$ cat config.mk
export PLATFORM = asap7
export DESIGN_NAME = decode_stage_ctrl
export DESIGN_NICKNAME = d
export VERILOG_FILES = /design/src/rtl/decode_stage_ctrl_pkg.sv /design/src/rtl/decode_stage_ctrl_decode_comb.sv /design/src/rtl/decode_stage_ctrl.sv
export SDC_FILE = /design/constraint.sdc
export NUM_CORES = 1
export LEC_CHECK = 0
export BUFFER_PORTS_ARGS = -buffer_cell BUFx2_ASAP7_75t_R
export CORE_ASPECT_RATIO = 1.25
export CORE_MARGIN = 1.2
export CORE_UTILIZATION = 40
export CORNER = TC
export CTS_BUF_LIST = BUFx4_ASAP7_75t_R
export DETAILED_ROUTE_END_ITERATION = 6
export GPL_ROUTABILITY_DRIVEN = 0
export GPL_TIMING_DRIVEN = 0
export MAX_ROUTING_LAYER = M5
export PLACE_DENSITY = 0.71
export SYNTH_ARGS = -nofsm -noshare
export SYNTH_HDL_FRONTEND = slang
export SYNTH_HIERARCHICAL = 1
export SYNTH_MINIMUM_KEEP_SIZE = 0
export SYNTH_SLANG_ARGS = --single-unit
$ cat constraint.sdc
# times in ps, capacitances in fF
create_clock -name clk -period 960 [get_ports clk]
set_clock_uncertainty 20 [all_clocks]
set_input_delay 192 -clock clk [delete_from_list [all_inputs] [get_ports clk]]
set_output_delay 192 -clock clk [all_outputs]
set_load 1 [all_outputs]
$ cat src/rtl/decode_stage_ctrl_pkg.sv
// Shared definitions for the RV32I/M decode stage: opcodes, ALU/MDU
// operation codes, write-back source codes and the ID/EX control bundle.
package decode_stage_ctrl_pkg;

    localparam logic [6:0] LOAD   = 7'b0000011;
    localparam logic [6:0] STORE  = 7'b0100011;
    localparam logic [6:0] BRANCH = 7'b1100011;
    localparam logic [6:0] JAL    = 7'b1101111;
    localparam logic [6:0] JALR   = 7'b1100111;
    localparam logic [6:0] LUI    = 7'b0110111;
    localparam logic [6:0] AUIPC  = 7'b0010111;
    localparam logic [6:0] OP     = 7'b0110011;
    localparam logic [6:0] OP_IMM = 7'b0010011;

    localparam logic [6:0] FUNCT7_M = 7'b0000001;

    typedef enum logic [4:0] {
        ALU_SUB    = 5'b00000,
        ALU_ADD    = 5'b00001,
        ALU_AND    = 5'b00010,
        ALU_OR     = 5'b00011,
        ALU_XOR    = 5'b00100,
        ALU_SRL    = 5'b00101,
        ALU_SLL    = 5'b00110,
        ALU_SRA    = 5'b00111,
        ALU_SLT    = 5'b01000,
        ALU_SLTU   = 5'b01001,
        ALU_MUL    = 5'b10000,
        ALU_MULH   = 5'b10001,
        ALU_MULHSU = 5'b10010,
        ALU_MULHU  = 5'b10011,
        ALU_DIV    = 5'b10100,
        ALU_DIVU   = 5'b10101,
        ALU_REM    = 5'b10110,
        ALU_REMU   = 5'b10111
    } alu_op_e;

    typedef enum logic [1:0] {
        WB_ALU = 2'b00,
        WB_MDR = 2'b01,
        WB_PC4 = 2'b10
    } wb_src_e;

    typedef struct packed {
        logic        valid;
        logic [3:0]  branch;
        logic        jal;
        logic        jalr;
        logic        mem_read;
        logic        mem_write;
        wb_src_e     wb_src;
        alu_op_e     alu_op;
        logic        alu_src1;
        logic        alu_src2;
        logic        reg_write;
        logic        illegal;
        logic [4:0]  rd;
        logic [4:0]  rs1;
        logic [4:0]  rs2;
    } ctrl_t;

    localparam int CTRL_W = $bits(ctrl_t);

    // Integer ALU op from funct3; sub only exists for register-register ops.
    function automatic alu_op_e alu_fn(input logic [2:0] f3, input logic alt,
                                       input logic is_reg);
        alu_op_e op;
        case (f3)
            3'b000:  op = (alt && is_reg) ? ALU_SUB : ALU_ADD;
            3'b001:  op = ALU_SLL;
            3'b010:  op = ALU_SLT;
            3'b011:  op = ALU_SLTU;
            3'b100:  op = ALU_XOR;
            3'b101:  op = alt ? ALU_SRA : ALU_SRL;
            3'b110:  op = ALU_OR;
            default: op = ALU_AND;
        endcase
        return op;
    endfunction

endpackage

$ cat src/rtl/decode_stage_ctrl_decode_comb.sv
// Pure combinational RV32I/M decoder.
// Ports: ir (instruction) -> ctrl (bundle, valid bit left 0), rs1_used,
// rs2_used, is_load, is_mul, is_div. EN_M = 0 turns M ops into illegals.
module decode_comb
    import decode_stage_ctrl_pkg::*;
#(
    parameter bit EN_M = 1'b1
) (
    input  logic [31:0] ir,
    output ctrl_t       ctrl,
    output logic        rs1_used,
    output logic        rs2_used,
    output logic        is_load,
    output logic        is_mul,
    output logic        is_div
);

    logic [6:0] opcode;
    logic [2:0] f3;
    logic [6:0] f7;
    logic       known;
    logic       m_op;

    assign opcode = ir[6:0];
    assign f3     = ir[14:12];
    assign f7     = ir[31:25];

    always_comb begin
        ctrl          = '0;
        ctrl.rd       = ir[11:7];
        ctrl.rs1      = ir[19:15];
        ctrl.rs2      = ir[24:20];
        ctrl.branch   = {1'b0, f3};
        ctrl.alu_op   = ALU_ADD;
        ctrl.wb_src   = WB_ALU;
        ctrl.alu_src2 = 1'b1;
        rs1_used      = 1'b0;
        rs2_used      = 1'b0;
        known         = 1'b1;
        m_op          = 1'b0;

        case (opcode)
            LOAD: begin
                ctrl.mem_read  = 1'b1;
                ctrl.wb_src    = WB_MDR;
                ctrl.reg_write = 1'b1;
                rs1_used       = 1'b1;
            end
            STORE: begin
                ctrl.mem_write = 1'b1;
                rs1_used       = 1'b1;
                rs2_used       = 1'b1;
            end
            BRANCH: begin
                ctrl.branch[3] = 1'b1;
                ctrl.alu_op    = ALU_SUB;
                ctrl.alu_src2  = 1'b0;
                rs1_used       = 1'b1;
                rs2_used       = 1'b1;
            end
            JAL: begin
                ctrl.jal       = 1'b1;
                ctrl.wb_src    = WB_PC4;
                ctrl.reg_write = 1'b1;
            end
            JALR: begin
                ctrl.jalr      = 1'b1;
                ctrl.wb_src    = WB_PC4;
                ctrl.reg_write = 1'b1;
                rs1_used       = 1'b1;
            end
            LUI: begin
                ctrl.reg_write = 1'b1;
            end
            AUIPC: begin
                ctrl.alu_src1  = 1'b1;
                ctrl.reg_write = 1'b1;
            end
            OP: begin
                ctrl.alu_src2  = 1'b0;
                ctrl.reg_write = 1'b1;
                rs1_used       = 1'b1;
                rs2_used       = 1'b1;
                if (f7 == FUNCT7_M) begin
                    m_op        = 1'b1;
                    ctrl.alu_op = alu_op_e'({2'b10, f3});
                end else begin
                    ctrl.alu_op = alu_fn(f3, ir[30], 1'b1);
                end
            end
            OP_IMM: begin
                ctrl.reg_write = 1'b1;
                rs1_used       = 1'b1;
                ctrl.alu_op    = alu_fn(f3, ir[30], 1'b0);
            end
            default: known = 1'b0;
        endcase

        ctrl.illegal = !known || (m_op && !EN_M);
        if (ctrl.illegal) begin
            ctrl.reg_write = 1'b0;
            ctrl.mem_read  = 1'b0;
            ctrl.mem_write = 1'b0;
        end
    end

    assign is_load = (opcode == LOAD);
    assign is_mul  = m_op && EN_M && !f3[2];
    assign is_div  = m_op && EN_M && f3[2];

endmodule

$ cat src/rtl/decode_stage_ctrl.sv
// Registered RV32I/M decode stage between IF/ID and EX.
// Ports: clk, rstn (async active-low); ir_in/valid_in from IF/ID;
// stall_in (hold), flush_in (kill); ready_out back to fetch;
// ctrl_* = registered ID/EX control bundle.
module decode_stage_ctrl
    import decode_stage_ctrl_pkg::*;
#(
    parameter bit EN_M       = 1'b1,
    parameter int MUL_CYCLES = 1,
    parameter int DIV_CYCLES = 32,
    parameter int CNT_W      = $clog2(DIV_CYCLES + 1)
) (
    input  logic        clk,
    input  logic        rstn,
    input  logic [31:0] ir_in,
    input  logic        valid_in,
    input  logic        stall_in,
    input  logic        flush_in,
    output logic        ready_out,
    output logic        ctrl_valid,
    output logic [3:0]  ctrl_branch,
    output logic        ctrl_jal,
    output logic        ctrl_jalr,
    output logic        ctrl_mem_read,
    output logic        ctrl_mem_write,
    output logic [1:0]  ctrl_wb_src,
    output logic [4:0]  ctrl_alu_op,
    output logic        ctrl_alu_src1,
    output logic        ctrl_alu_src2,
    output logic        ctrl_reg_write,
    output logic        ctrl_illegal,
    output logic [4:0]  ctrl_rd,
    output logic [4:0]  ctrl_rs1,
    output logic [4:0]  ctrl_rs2
);

    localparam logic [CNT_W-1:0] DIV_LOAD = CNT_W'(DIV_CYCLES - 1);
    localparam logic [CNT_W-1:0] MUL_LOAD = CNT_W'(MUL_CYCLES - 1);

    ctrl_t            dec;
    ctrl_t            ctrl_q;
    logic             rs1_used;
    logic             rs2_used;
    logic             is_load;
    logic             is_mul;
    logic             is_div;
    logic [CNT_W-1:0] cnt;
    logic             trk_valid;
    logic [4:0]       trk_rd;
    logic             load_use;

    decode_comb #(.EN_M(EN_M)) u_dec (
        .ir       (ir_in),
        .ctrl     (dec),
        .rs1_used (rs1_used),
        .rs2_used (rs2_used),
        .is_load  (is_load),
        .is_mul   (is_mul),
        .is_div   (is_div)
    );

    assign load_use = trk_valid && (trk_rd != 5'd0) && valid_in &&
                      ((rs1_used && dec.rs1 == trk_rd) ||
                       (rs2_used && dec.rs2 == trk_rd));

    assign ready_out = !stall_in && (cnt == '0) && !load_use;

    always_ff @(posedge clk or negedge rstn) begin
        if (!rstn) begin
            ctrl_q    <= '0;
            cnt       <= '0;
            trk_valid <= 1'b0;
            trk_rd    <= '0;
        end else if (flush_in) begin
            ctrl_q    <= '0;
            cnt       <= '0;
            trk_valid <= 1'b0;
        end else if (stall_in) begin
            // ID/EX and tracker hold, but the EX unit keeps working.
            if (cnt != '0) cnt <= cnt - CNT_W'(1);
        end else if (cnt != '0) begin
            ctrl_q <= '0;
            cnt    <= cnt - CNT_W'(1);
        end else if (load_use) begin
            ctrl_q    <= '0;
            trk_valid <= 1'b0;
        end else if (valid_in) begin
            ctrl_q       <= dec;
            ctrl_q.valid <= 1'b1;
            trk_valid    <= is_load && !dec.illegal;
            trk_rd       <= dec.rd;
            if (is_div)      cnt <= DIV_LOAD;
            else if (is_mul) cnt <= MUL_LOAD;
        end else begin
            ctrl_q    <= '0;
            trk_valid <= 1'b0;
        end
    end

    assign ctrl_valid     = ctrl_q.valid;
    assign ctrl_branch    = ctrl_q.branch;
    assign ctrl_jal       = ctrl_q.jal;
    assign ctrl_jalr      = ctrl_q.jalr;
    assign ctrl_mem_read  = ctrl_q.mem_read;
    assign ctrl_mem_write = ctrl_q.mem_write;
    assign ctrl_wb_src    = ctrl_q.wb_src;
    assign ctrl_alu_op    = ctrl_q.alu_op;
    assign ctrl_alu_src1  = ctrl_q.alu_src1;
    assign ctrl_alu_src2  = ctrl_q.alu_src2;
    assign ctrl_reg_write = ctrl_q.reg_write;
    assign ctrl_illegal   = ctrl_q.illegal;
    assign ctrl_rd        = ctrl_q.rd;
    assign ctrl_rs1       = ctrl_q.rs1;
    assign ctrl_rs2       = ctrl_q.rs2;

endmodule

==> summary.txt, run 1 <==
Placement
  • Placement Cell Area: 48.13 um2
  • DP Cell Count: 458
  • PortBufs: 54
  • HPWL Detailed: 694.5 um

Floorplan
  • I/O pin total: 73
  • DIE AREA: 153.7 um2
  • Die height: 13.57 um
  • Core area: 95.64 um2
  • Num rows: 40
  • DIE WIDTH: 11.33 um
  • Starting Density: 0.4171

Routing
  • Routed vias: 3005
  • M4 routed WL: 85 um
  • DR vias/cell: 6.462
  • Final wirelength: 884 um
  • Number of remaining DRC errors: 0
  • Initial DRT Pass Iterations: 4
  • ANT nets after route: 0
  • Initial drt markers: 74
  • WL M3: 453 um
  • M2 Wirelength: 304 um
  • Routed len/inst: 1.901 um

Timing
  • Final setup fails: 0
  • RSZ-0062 raised after global routing: false
  • Rel. slew slack: 0.3460
  • Clock period minus worst slack: 661.8 ps
  • Final slew viol count: 0
  • Setup TNS: 0 ps
  • Fmax achieved: 1511 MHz
  • Worst-margin pin slew: 209.3 ps
  • Fin. Hold Viols: 0
  • Worst hold margin: 48.32 ps
  • Fin crit share: 0.6894

Flow run
  • Max-Cap Viols: 0

Global routing
  • Total track usage: 0.09075
  • First-pass GRT wire length: 1.374 mm
  • Vias in the first global route: 2906
  • Grt total ovfl: 0
  • Largest net degree at the start of global routing: 48

Hold path
  • Worst hold stages: 2
  • HP Class: flop to flop
  • Hold Path End: ctrl_valid$_DFFE_PN0P_
  • Hold path startpoint: ctrl_valid$_DFFE_PN0P_

Outcome
  • Status: finished, final reports clean

Worst setup path
  • CP required: 748 ps
  • CP Class: primary input to primary output
  • Worst reg-to-reg path cell count: 6
  • Crit path DAT: 450 ps
  • CP Max Fanout: 9
  • Worst setup EP type: primary output
  • Reg-to-reg endpoint: ctrl_rs2[3]$_DFFE_PN0P_
  • Worst reg2reg startpoint: cnt[0]$_DFFE_PN0P_
  • Reg2reg setup slack: 612 ps
  • Critical Path Source Type: primary input

CTS
  • Clock slew at reported path FFs: 26 ps
  • TritonCTS Buffers: 5
  • H-tree depth: 2
  • CTS Hold Bufs: 0
  • Clk sink count: 47
  • # resized after CTS: 0
  • Postcts setup bufs: 0
  • TritonCTS clock tree: built
  • Max Root-Sink Buffers: 2
  • Root Driver: BUFx4
  • Clock Latency Late Sink: 58 ps

Power
  • Lkg Pwr: 35.41 nW
  • Seq pwr share: 0.383
  • PwrDens: 3113 mW/mm2
  • Maximum VDD drop: 1003 uV
  • Switching Fraction: 0.3627
  • Clk network pwr share: 0.189
  • Part of the power in combinational logic: 0.428
  • Cell Int Power: 0.00009680 W
  • P_sw: 0.00005510 W

Final layout
  • Final non-filler cell total: 465
  • Inserted Diodes: 0
  • Synthesis-to-finish area growth: 22.33%
  • Layout Nets: 422
  • Non-Filler Cell Area, Final: 48.80 um2
  • Fraction of layout cells with a size suffix above 1: 0.4519
  • Post-Route Utilization: 0.5102

Synthesis
  • Syn_area_per_cell: 0.1430 um2
  • Cells after Synth: 279
  • Cell area after synthesis: 39.89 um2
  • Yosys warning total: 33
## cell type report
class / count / area, um2
Buffer: 34 / 2.843
Clock buffer: 5 / 0.5103
Clock inverter: 2 / 0.1604
Fill cell: 525 / 46.85
Inverter: 54 / 2.362
Multi-Input combinational cell: 142 / 16.78
Sequential cell: 47 / 17.82
Tap cell: 80 / 2.333
Tie cell: 47 / 2.056
Timing Repair Buffer: 54 / 3.937
## worst max path at each step
| stage | slack (ps) | from | endpoint | cells after the start |
|---|---|---|---|---|
| floorplan | 357 | ir_in[1] | ready_out | 8 |
| global placement | 297 | ir_in[1] | ready_out | 10 |
| detailed placement | 297 | ir_in[1] | ready_out | 10 |
| CTS | 297 | ir_in[1] | ready_out | 10 |
| global route | 288 | ir_in[1] | ready_out | 10 |
| finish | 298 | ir_in[1] | ready_out | 10 |
## layer usage
layer | GRT usage | vias up | share of wire
M1 | - | 1130 | -
M2 | 0.1502 | 1634 | 0.34
M3 | 0.1496 | 201 | 0.51
M4 | 0.01573 | 40 | 0.096
M5 | 0.02165 | 0 | 0.045
M6 | - | 0 | 0
M7 | - | - | 0
## stage by stage
step,setup slack [ps],power (W)
2_1_floorplan,356.7,0.0001120
3_3_place_gp,297.2,0.0001234
3_5_place_dp,296.9,0.0001245
4_1_cts,296.5,0.0001528
5_1_grt,287.9,0.0001584
6_report,298.2,0.0001519
## worst max-delay path, stage by stage
cell     delay, ps
BUFx2           15
AND2x2          28
AND5x2          37
AND2x2          23
OR3x1           31
AND2x2          23
AOI22x1         37
NOR2x1          25
NOR2x1          15
BUFx2           21
## power groups by stage
stage               clock [W]  sequential, W  combinational (W)
detailed placement          0      0.0000594          0.0000651
global placement            0      0.0000592          0.0000642
CTS                 0.0000294      0.0000582          0.0000653
global route        0.0000308      0.0000589          0.0000687
finish              0.0000287      0.0000581          0.0000650
floorplan                   0      0.0000581          0.0000539
## layout by cell type (no fill, tap or decap), types with 2 or more instances in the layout
master,count
OR2x2,2
AND5x2,3
OA21x2,5
BUFx6f,5
AND2x4,2
AND4x1,7
OA211x2,11
TIEHIx1,47
NOR3x1,2
AND4x2,2
NOR2x1,11
AND5x1,2
AO32x1,6
AO32x2,30
AND3x1,10
AND2x2,7
XOR2x2,10
AO21x1,9
OR3x1,5
OAI21x1,2
XNOR2x2,2
INVx1,54
OR4x1,4
BUFx2,83
BUFx4,5
NAND2x1,2
DFFASRHQNx1,47
## state kept, by name, indices dropped and copies added, names as in the netlist
name and cells:
ctrl_alu_src1 1, ctrl_rs2 5, ctrl_branch 4, cnt 6, ctrl_illegal 1, trk_valid 1
ctrl_valid 1, ctrl_alu_op 5, ctrl_jalr 1, ctrl_alu_src2 1, ctrl_jal 1, ctrl_wb_src 2
ctrl_rs1 5, ctrl_mem_read 1, trk_rd 5, ctrl_mem_write 1, ctrl_rd 5, ctrl_reg_write 1
Note: power is estimated with default switching activity, not from simulation.
==> inputs of run 2 (changes only) <==
--- a/config.mk
+++ b/config.mk
@@ -15,7 +15,7 @@
 export GPL_ROUTABILITY_DRIVEN = 0
 export GPL_TIMING_DRIVEN = 0
 export MAX_ROUTING_LAYER = M5
-export PLACE_DENSITY = 0.71
+export PLACE_DENSITY = 0.74
 export SYNTH_ARGS = -nofsm -noshare
 export SYNTH_HDL_FRONTEND = slang
 export SYNTH_HIERARCHICAL = 1
==> constraint.sdc (replaced) <==
# times in ps, capacitances in fF
create_clock -name clk -period 530 [get_ports clk]
set_clock_uncertainty 20 [all_clocks]
set_input_delay 106 -clock clk [delete_from_list [all_inputs] [get_ports clk]]
set_output_delay 106 -clock clk [all_outputs]
set_load 1 [all_outputs]
==> run 2 against run 1 <==
Core utilization is 0.076 points higher. Count of clock-buffer cells in the layout unchanged. Via count is 0.27% lower. Die area unchanged. First-iteration DRC count rose by 24%. Non-clock buffer count unchanged. Sequential share of layout area down 0.054 points. Global-route usage is essentially flat. Worst hold slack lost 3.5 ps. Sequential cell count stayed put. Routed wire length down 2.0%. Largest power group unchanged. Highest routed layer unchanged.
==> summary.txt, run 2 (same netlist as run 1, synthesis figures left out) <==
Outcome
  • Status: finished, final reports clean

Routing
  • Initial drt markers: 92 (+24%)
  • Initial DRT Pass Iterations: 4 (unchanged)
  • Number of remaining DRC errors: 0 (unchanged)
  • Final wirelength: 866 um (-2.0%)
  • Routed len/inst: 1.858 um (-2.2%)
  • ANT nets after route: 0 (unchanged)
  • Routed vias: 2997 (-0.27%)
  • DR vias/cell: 6.431 (-0.48%)

Final layout
  • Most common cell after layout, fill and taps aside: BUFx2
  • Fraction of layout cells with a size suffix above 1: 0.4534 (+0.001420)
  • Fillers: 524 (-0.19%)
  • Largest register FFs: 6 (unchanged)
  • Synthesis-to-finish area growth: 22.51%
  • Layout Nets: 422 (unchanged)
  • Largest register by flop count: cnt
  • Commonest non-fill, non-tap cells in the layout: BUFx2, INVx1, DFFASRHQNx1, TIEHIx1, AO32x2
  • Inserted Diodes: 0 (unchanged)

CTS
  • Root Driver: BUFx4
  • CTS Hold Bufs: 0 (unchanged)
  • TritonCTS Buffers: 5 (unchanged)
  • Clk sink count: 47 (unchanged)
  • H-tree depth: 2 (unchanged)
  • Postcts setup bufs: 0 (unchanged)
  • TritonCTS clock tree: built
  • Max Root-Sink Buffers: 2 (unchanged)
  • Clock slew at reported path FFs: 28 ps (about the same)
  • Clock Latency Late Sink: 58 ps (about the same)
  • # resized after CTS: 0 (unchanged)

Placement
  • PortBufs: 54 (unchanged)
  • HPWL Detailed: 686.5 um (-1.2%)

Global routing
  • Grt total ovfl: 0 (unchanged)
  • Total track usage: 0.09089 (+0.0001431)
  • Vias in the first global route: 2876 (-1.0%)
  • First-pass GRT wire length: 1.371 mm (-0.22%)
  • Largest net degree at the start of global routing: 48 (unchanged)

Timing
  • RSZ-0062 raised after global routing: false
  • Setup TNS: 0 ps (unchanged)
  • Fmax achieved: 2025 MHz
  • Clock period minus worst slack: 493.7 ps
  • Worst-margin pin slew: 208.2 ps (-1.109 ps)
  • Final slew viol count: 0 (unchanged)
  • Rel. slew slack: 0.3494 (+0.003467)
  • Fin. Hold Viols: 0 (unchanged)
  • Final setup fails: 0 (unchanged)
  • Fin crit share: 0.9316

Floorplan
  • DIE AREA: 153.7 um2 (unchanged)
  • Core area: 95.64 um2 (unchanged)
  • Starting Density: 0.4171 (unchanged)
  • Num rows: 40 (unchanged)
  • I/O pin total: 73 (unchanged)
  • DIE WIDTH: 11.33 um (unchanged)
  • Die height: 13.57 um (unchanged)

Worst setup path
  • CP Max Fanout: 9 (unchanged)
  • Worst setup EP type: primary output
  • Worst reg-to-reg path cell count: 6 (unchanged)
  • CP required: 404 ps (-344 ps)
  • Crit path DAT: 368 ps (-82 ps)
  • Critical Path Source Type: primary input
  • CP Class: primary input to primary output

Power
  • Total power: 0.0002781 W (+83%)
  • Lkg Pwr: 35.49 nW (+0.22%)
  • Maximum VDD drop: 1655 uV (+65%)
  • PwrDens: 5690 mW/mm2 (+83%)

Flow run
  • Max-Cap Viols: 0 (unchanged)

Hold path
  • HP Class: primary input to flop
  • Worst hold stages: 2 (unchanged)
==> run 2: cell count changes in the layout (fill, tap and decap cells not counted) <==
cell,delta
INVx3,+1
==> run 2: through the flow <==
step / cells / instance area (um2) / utilization / hold WS (ps) / setup slack [ps]
floorplan: 324 / 41.86 / - / 44.65 / 98.70
global placement: 458 / 48.13 / 0.5032 / 48.25 / 38.26
detailed placement: 458 / 48.13 / 0.5032 / 48.68 / 37.44
CTS: 466 / 48.87 / 0.5110 / 45.36 / 37.00
global route: 466 / 48.87 / 0.5110 / 43.60 / 25.49
finish: 466 / 48.87 / 0.5110 / 44.86 / 36.25
==> run 2: area by class of cell <==
type,instances,area [um2],share of cell area
repair buffers,54,3.937,0.08055
flip-flops and latches,47,17.82,0.3646
multi-input cells,142,16.78,0.3434
clock inverters,3,0.2333,0.004773
plain buffers,34,2.843,0.05817
inverters,54,2.362,0.04833
tie cells,47,2.056,0.04206
clock buffers,5,0.5103,0.01044
well taps,80,2.333,0.04773
==> run 2: worst paths after layout <==
| path | from | endpoint | slack [ps] |
|---|---|---|---|
| min in group asynchronous | rstn | ctrl_jal$_DFFE_PN0P_ | 62 |
| worst min register to register | ctrl_valid$_DFFE_PN0P_ | ctrl_valid$_DFFE_PN0P_ | 47 |
| max in group asynchronous | rstn | ctrl_rd[1]$_DFFE_PN0P_ | 384 |
| worst max register to register | cnt[0]$_DFFE_PN0P_ | ctrl_rs1[0]$_DFFE_PN0P_ | 183 |
| worst min-delay path | ir_in[10] | ctrl_rd[3]$_DFFE_PN0P_ | 45 |
| worst max-delay path | ir_in[1] | ready_out | 36 |
==> run 2: critical path: stages <==
cell     delay [ps]
BUFx2            15
AND2x2           28
AND5x2           38
AND2x2           23
OR3x1            32
AND2x2           24
AOI22x1          37
NOR2x1           26
NOR2x1           14
BUFx2            21
==> run 2: per-layer routing <==
metal	global-route usage	up-vias	routed length, um
M7	-	-	0
M6	-	0	0
M5	0.02030	0	36
M4	0.01893	37	79
M3	0.1510	192	446
M2	0.1474	1637	304
M1	-	1131	-
==> run 2: report_power, final <==
group          internal (W)  switching, W
clock network     0.0000197     0.0000354
logic             0.0000668     0.0000509
registers         0.0000896     0.0000157
==> inputs of run 3 (changes only) <==
--- a/config.mk
+++ b/config.mk
@@ -8,14 +8,14 @@
 export BUFFER_PORTS_ARGS = -buffer_cell BUFx2_ASAP7_75t_R
 export CORE_ASPECT_RATIO = 1.25
 export CORE_MARGIN = 1.2
-export CORE_UTILIZATION = 40
+export CORE_UTILIZATION = 50
 export CORNER = TC
 export CTS_BUF_LIST = BUFx4_ASAP7_75t_R
 export DETAILED_ROUTE_END_ITERATION = 6
 export GPL_ROUTABILITY_DRIVEN = 0
 export GPL_TIMING_DRIVEN = 0
 export MAX_ROUTING_LAYER = M5
-export PLACE_DENSITY = 0.74
+export PLACE_DENSITY = 0.87
 export SYNTH_ARGS = -nofsm -noshare
 export SYNTH_HDL_FRONTEND = slang
 export SYNTH_HIERARCHICAL = 1
==> run 3 against run 2 <==
Count of clock-buffer cells in the layout stayed put. Sequential share of layout area rose by 0.20 points. Register-to-register slack gained 4 ps. Cell area fell by 0.54%. Die area is 16% lower. Highest routed layer unchanged.
==> summary.txt, run 3 (same netlist as run 1, synthesis figures left out) <==
Outcome
  • Status: finished, final reports clean

Placement
  • Placement Cell Area: 47.90 um2 (-0.48%)
  • DP Cell Count: 450 (-1.7%)
  • HPWL Detailed: 681.9 um (-0.67%)
  • PortBufs: 54 (unchanged)

CTS
  • Clk sink count: 47 (unchanged)
  • TritonCTS Buffers: 5 (unchanged)
  • # resized after CTS: 0 (unchanged)
  • Max Root-Sink Buffers: 2 (unchanged)
  • Clock slew at reported path FFs: 28 ps (about the same)
  • TritonCTS clock tree: built
  • H-tree depth: 2 (unchanged)
  • Clock Latency Late Sink: 58 ps (about the same)
  • Root Driver: BUFx4
  • Postcts setup bufs: 0 (unchanged)
  • CTS Hold Bufs: 0 (unchanged)

Final layout
  • Largest register by flop count: cnt
  • Synthesis-to-finish area growth: 21.86%
  • Commonest non-fill, non-tap cells in the layout: BUFx2, INVx1, DFFASRHQNx1, TIEHIx1, AO32x2
  • Most common cell after layout, fill and taps aside: BUFx2
  • Fraction of layout cells with a size suffix above 1: 0.4534 (unchanged)
  • Largest register FFs: 6 (unchanged)
  • Fillers: 426 (-19%)
  • Non-Filler Cell Area, Final: 48.61 um2 (-0.54%)
  • Final non-filler cell total: 458 (-1.7%)
  • Layout Nets: 422 (unchanged)
  • Inserted Diodes: 0 (unchanged)

Routing
  • Initial drt markers: 124 (+35%)
  • M4 routed WL: 71 um (-10%)
  • Top sig layer: M5
  • Number of remaining DRC errors: 0 (unchanged)
  • WL M3: 441 um (-1.1%)
  • Routed len/inst: 1.876 um (+0.92%)
  • Routed vias: 2994 (-0.10%)
  • Initial DRT Pass Iterations: 4 (unchanged)
  • ANT nets after route: 0 (unchanged)
  • DR vias/cell: 6.537 (+1.6%)
  • M2 Wirelength: 303 um (-0.33%)
  • Final wirelength: 859 um (-0.81%)

Flow run
  • Max-Cap Viols: 0 (unchanged)

Power
  • Lkg Pwr: 35.44 nW (-0.14%)
  • P_sw: 0.0001016 W (-0.40%)
  • Part of the power in combinational logic: 0.427 (+0.004)
  • Total power: 0.0002771 W (-0.35%)
  • Maximum VDD drop: 1739 uV (+5.1%)
  • Seq pwr share: 0.379 (about the same)
  • PwrDens: 5701 mW/mm2 (+0.19%)
  • Cell Int Power: 0.0001755 W (-0.32%)
  • Switching Fraction: 0.3666 (about the same)
  • Clk network pwr share: 0.194 (-0.004)

Hold path
  • Hold Path End: ctrl_rd[2]$_DFFE_PN0P_
  • Hold path startpoint: ir_in[9]
  • Worst hold stages: 2 (unchanged)
  • HP Class: primary input to flop

Timing
  • Final slew viol count: 0 (unchanged)
  • Clock period minus worst slack: 489.6 ps (-4.099 ps)
  • Rel. slew slack: 0.3565 (+0.007068)
  • Fin crit share: 0.9239 (-0.007733)
  • RSZ-0062 raised after global routing: false
  • Worst hold margin: 44.96 ps (+0.1028 ps)
  • Final setup fails: 0 (unchanged)
  • Worst-margin pin slew: 205.9 ps (-2.262 ps)
  • Setup TNS: 0 ps (unchanged)
  • Fmax achieved: 2042 MHz (+0.84%)
  • Fin. Hold Viols: 0 (unchanged)

Floorplan
  • Num rows: 36 (-10%)
  • Die height: 12.39 um (-8.7%)
  • I/O pin total: 73 (unchanged)
  • DIE AREA: 128.7 um2 (-16%)
  • Starting Density: 0.5170 (+0.09994)
  • DIE WIDTH: 10.39 um (-8.3%)
  • Core area: 77.16 um2 (-19%)

Worst setup path
  • Most Frequent Cell on Critical Path: AND2x2
  • Crit path DAT: 364 ps (-4 ps)
  • Critical Path Source Type: primary input
  • Worst setup EP type: primary output
  • Worst reg2reg startpoint: cnt[0]$_DFFE_PN0P_
  • CP Class: primary input to primary output
  • CP Max Fanout: 9 (unchanged)
  • CP required: 404 ps (about the same)
  • Reg2reg setup slack: 187 ps (+4 ps)
  • Worst-path cell chain: BUFx2 -> AND2x2 -> AND5x2 -> AND2x2 -> OR3x1 -> AND2x2 -> AOI22x1 -> NOR2x1 -> NOR2x1 -> BUFx2
  • Slowest CP cell: AND5x2
  • Crit-path max cell delay: 38 ps (about the same)
  • Worst reg-to-reg path cell count: 6 (unchanged)
  • Reg-to-reg endpoint: ctrl_rd[0]$_DFFE_PN0P_

Global routing
  • Vias in the first global route: 2926 (+1.7%)
  • First-pass GRT wire length: 1.368 mm (-0.22%)
  • Largest net degree at the start of global routing: 48 (unchanged)
  • Total track usage: 0.1055 (+0.01458)
  • Grt total ovfl: 0 (unchanged)
==> run 3: layout make-up <==
type                            instances  area [um2]  share of cell area
Inverter                               54       2.362             0.04859
Clock buffer                            5      0.5103             0.01050
Timing Repair Buffer                   54       3.937             0.08098
Buffer                                 34       2.843             0.05849
Tap cell                               72       2.100             0.04319
Sequential cell                        47       17.82              0.3665
Multi-Input combinational cell        142       16.78              0.3452
Tie cell                               47       2.056             0.04229
Clock inverter                          3      0.2041            0.004199
==> run 3: power groups by stage <==
| stage | Sequential (W) | Clock, W | Combinational (W) |
|---|---|---|---|
| floorplan | 0.000105 | 0 | 0.0000976 |
| detailed placement | 0.000108 | 0 | 0.000118 |
| CTS | 0.000105 | 0.0000543 | 0.000118 |
| finish | 0.000105 | 0.0000538 | 0.000118 |
| global placement | 0.000107 | 0 | 0.000115 |
| global route | 0.000106 | 0.0000569 | 0.000123 |
==> run 3: metrics by stage <==
stage	setup WS, ps	util
6_report	40.35	0.6300
5_1_grt	32.01	0.6300
4_1_cts	40.23	0.6300
3_5_place_dp	41.48	0.6207
3_3_place_gp	42.04	0.6207
2_1_floorplan	98.70	-
==> run 3: per-layer routing <==
layer | track usage | vias to the layer above
M5 | 0.02483 | 0
M2 | 0.1741 | 1627
M4 | 0.01884 | 39
M1 | - | 1131
M6 | - | 0
M3 | 0.1745 | 197
M7 | - | -
==> run 3: worst max-delay path, delay by kind of cell <==
kind	cells	cell delay, ps
simple gates	7	182
buf+inv	2	36
compound gates	1	36
==> run 3: how the worst max path moves through the flow <==
| stage | startpoint | endpoint | slack, ps | cells after the start |
|---|---|---|---|---|
| after floorplan | ir_in[1] | ready_out | 99 | 8 |
| after global placement | ir_in[1] | ready_out | 42 | 10 |
| after detailed placement | ir_in[1] | ready_out | 41 | 10 |
| after CTS | ir_in[1] | ready_out | 40 | 10 |
| after global routing | ir_in[1] | ready_out | 32 | 10 |
| final | ir_in[1] | ready_out | 40 | 10 |
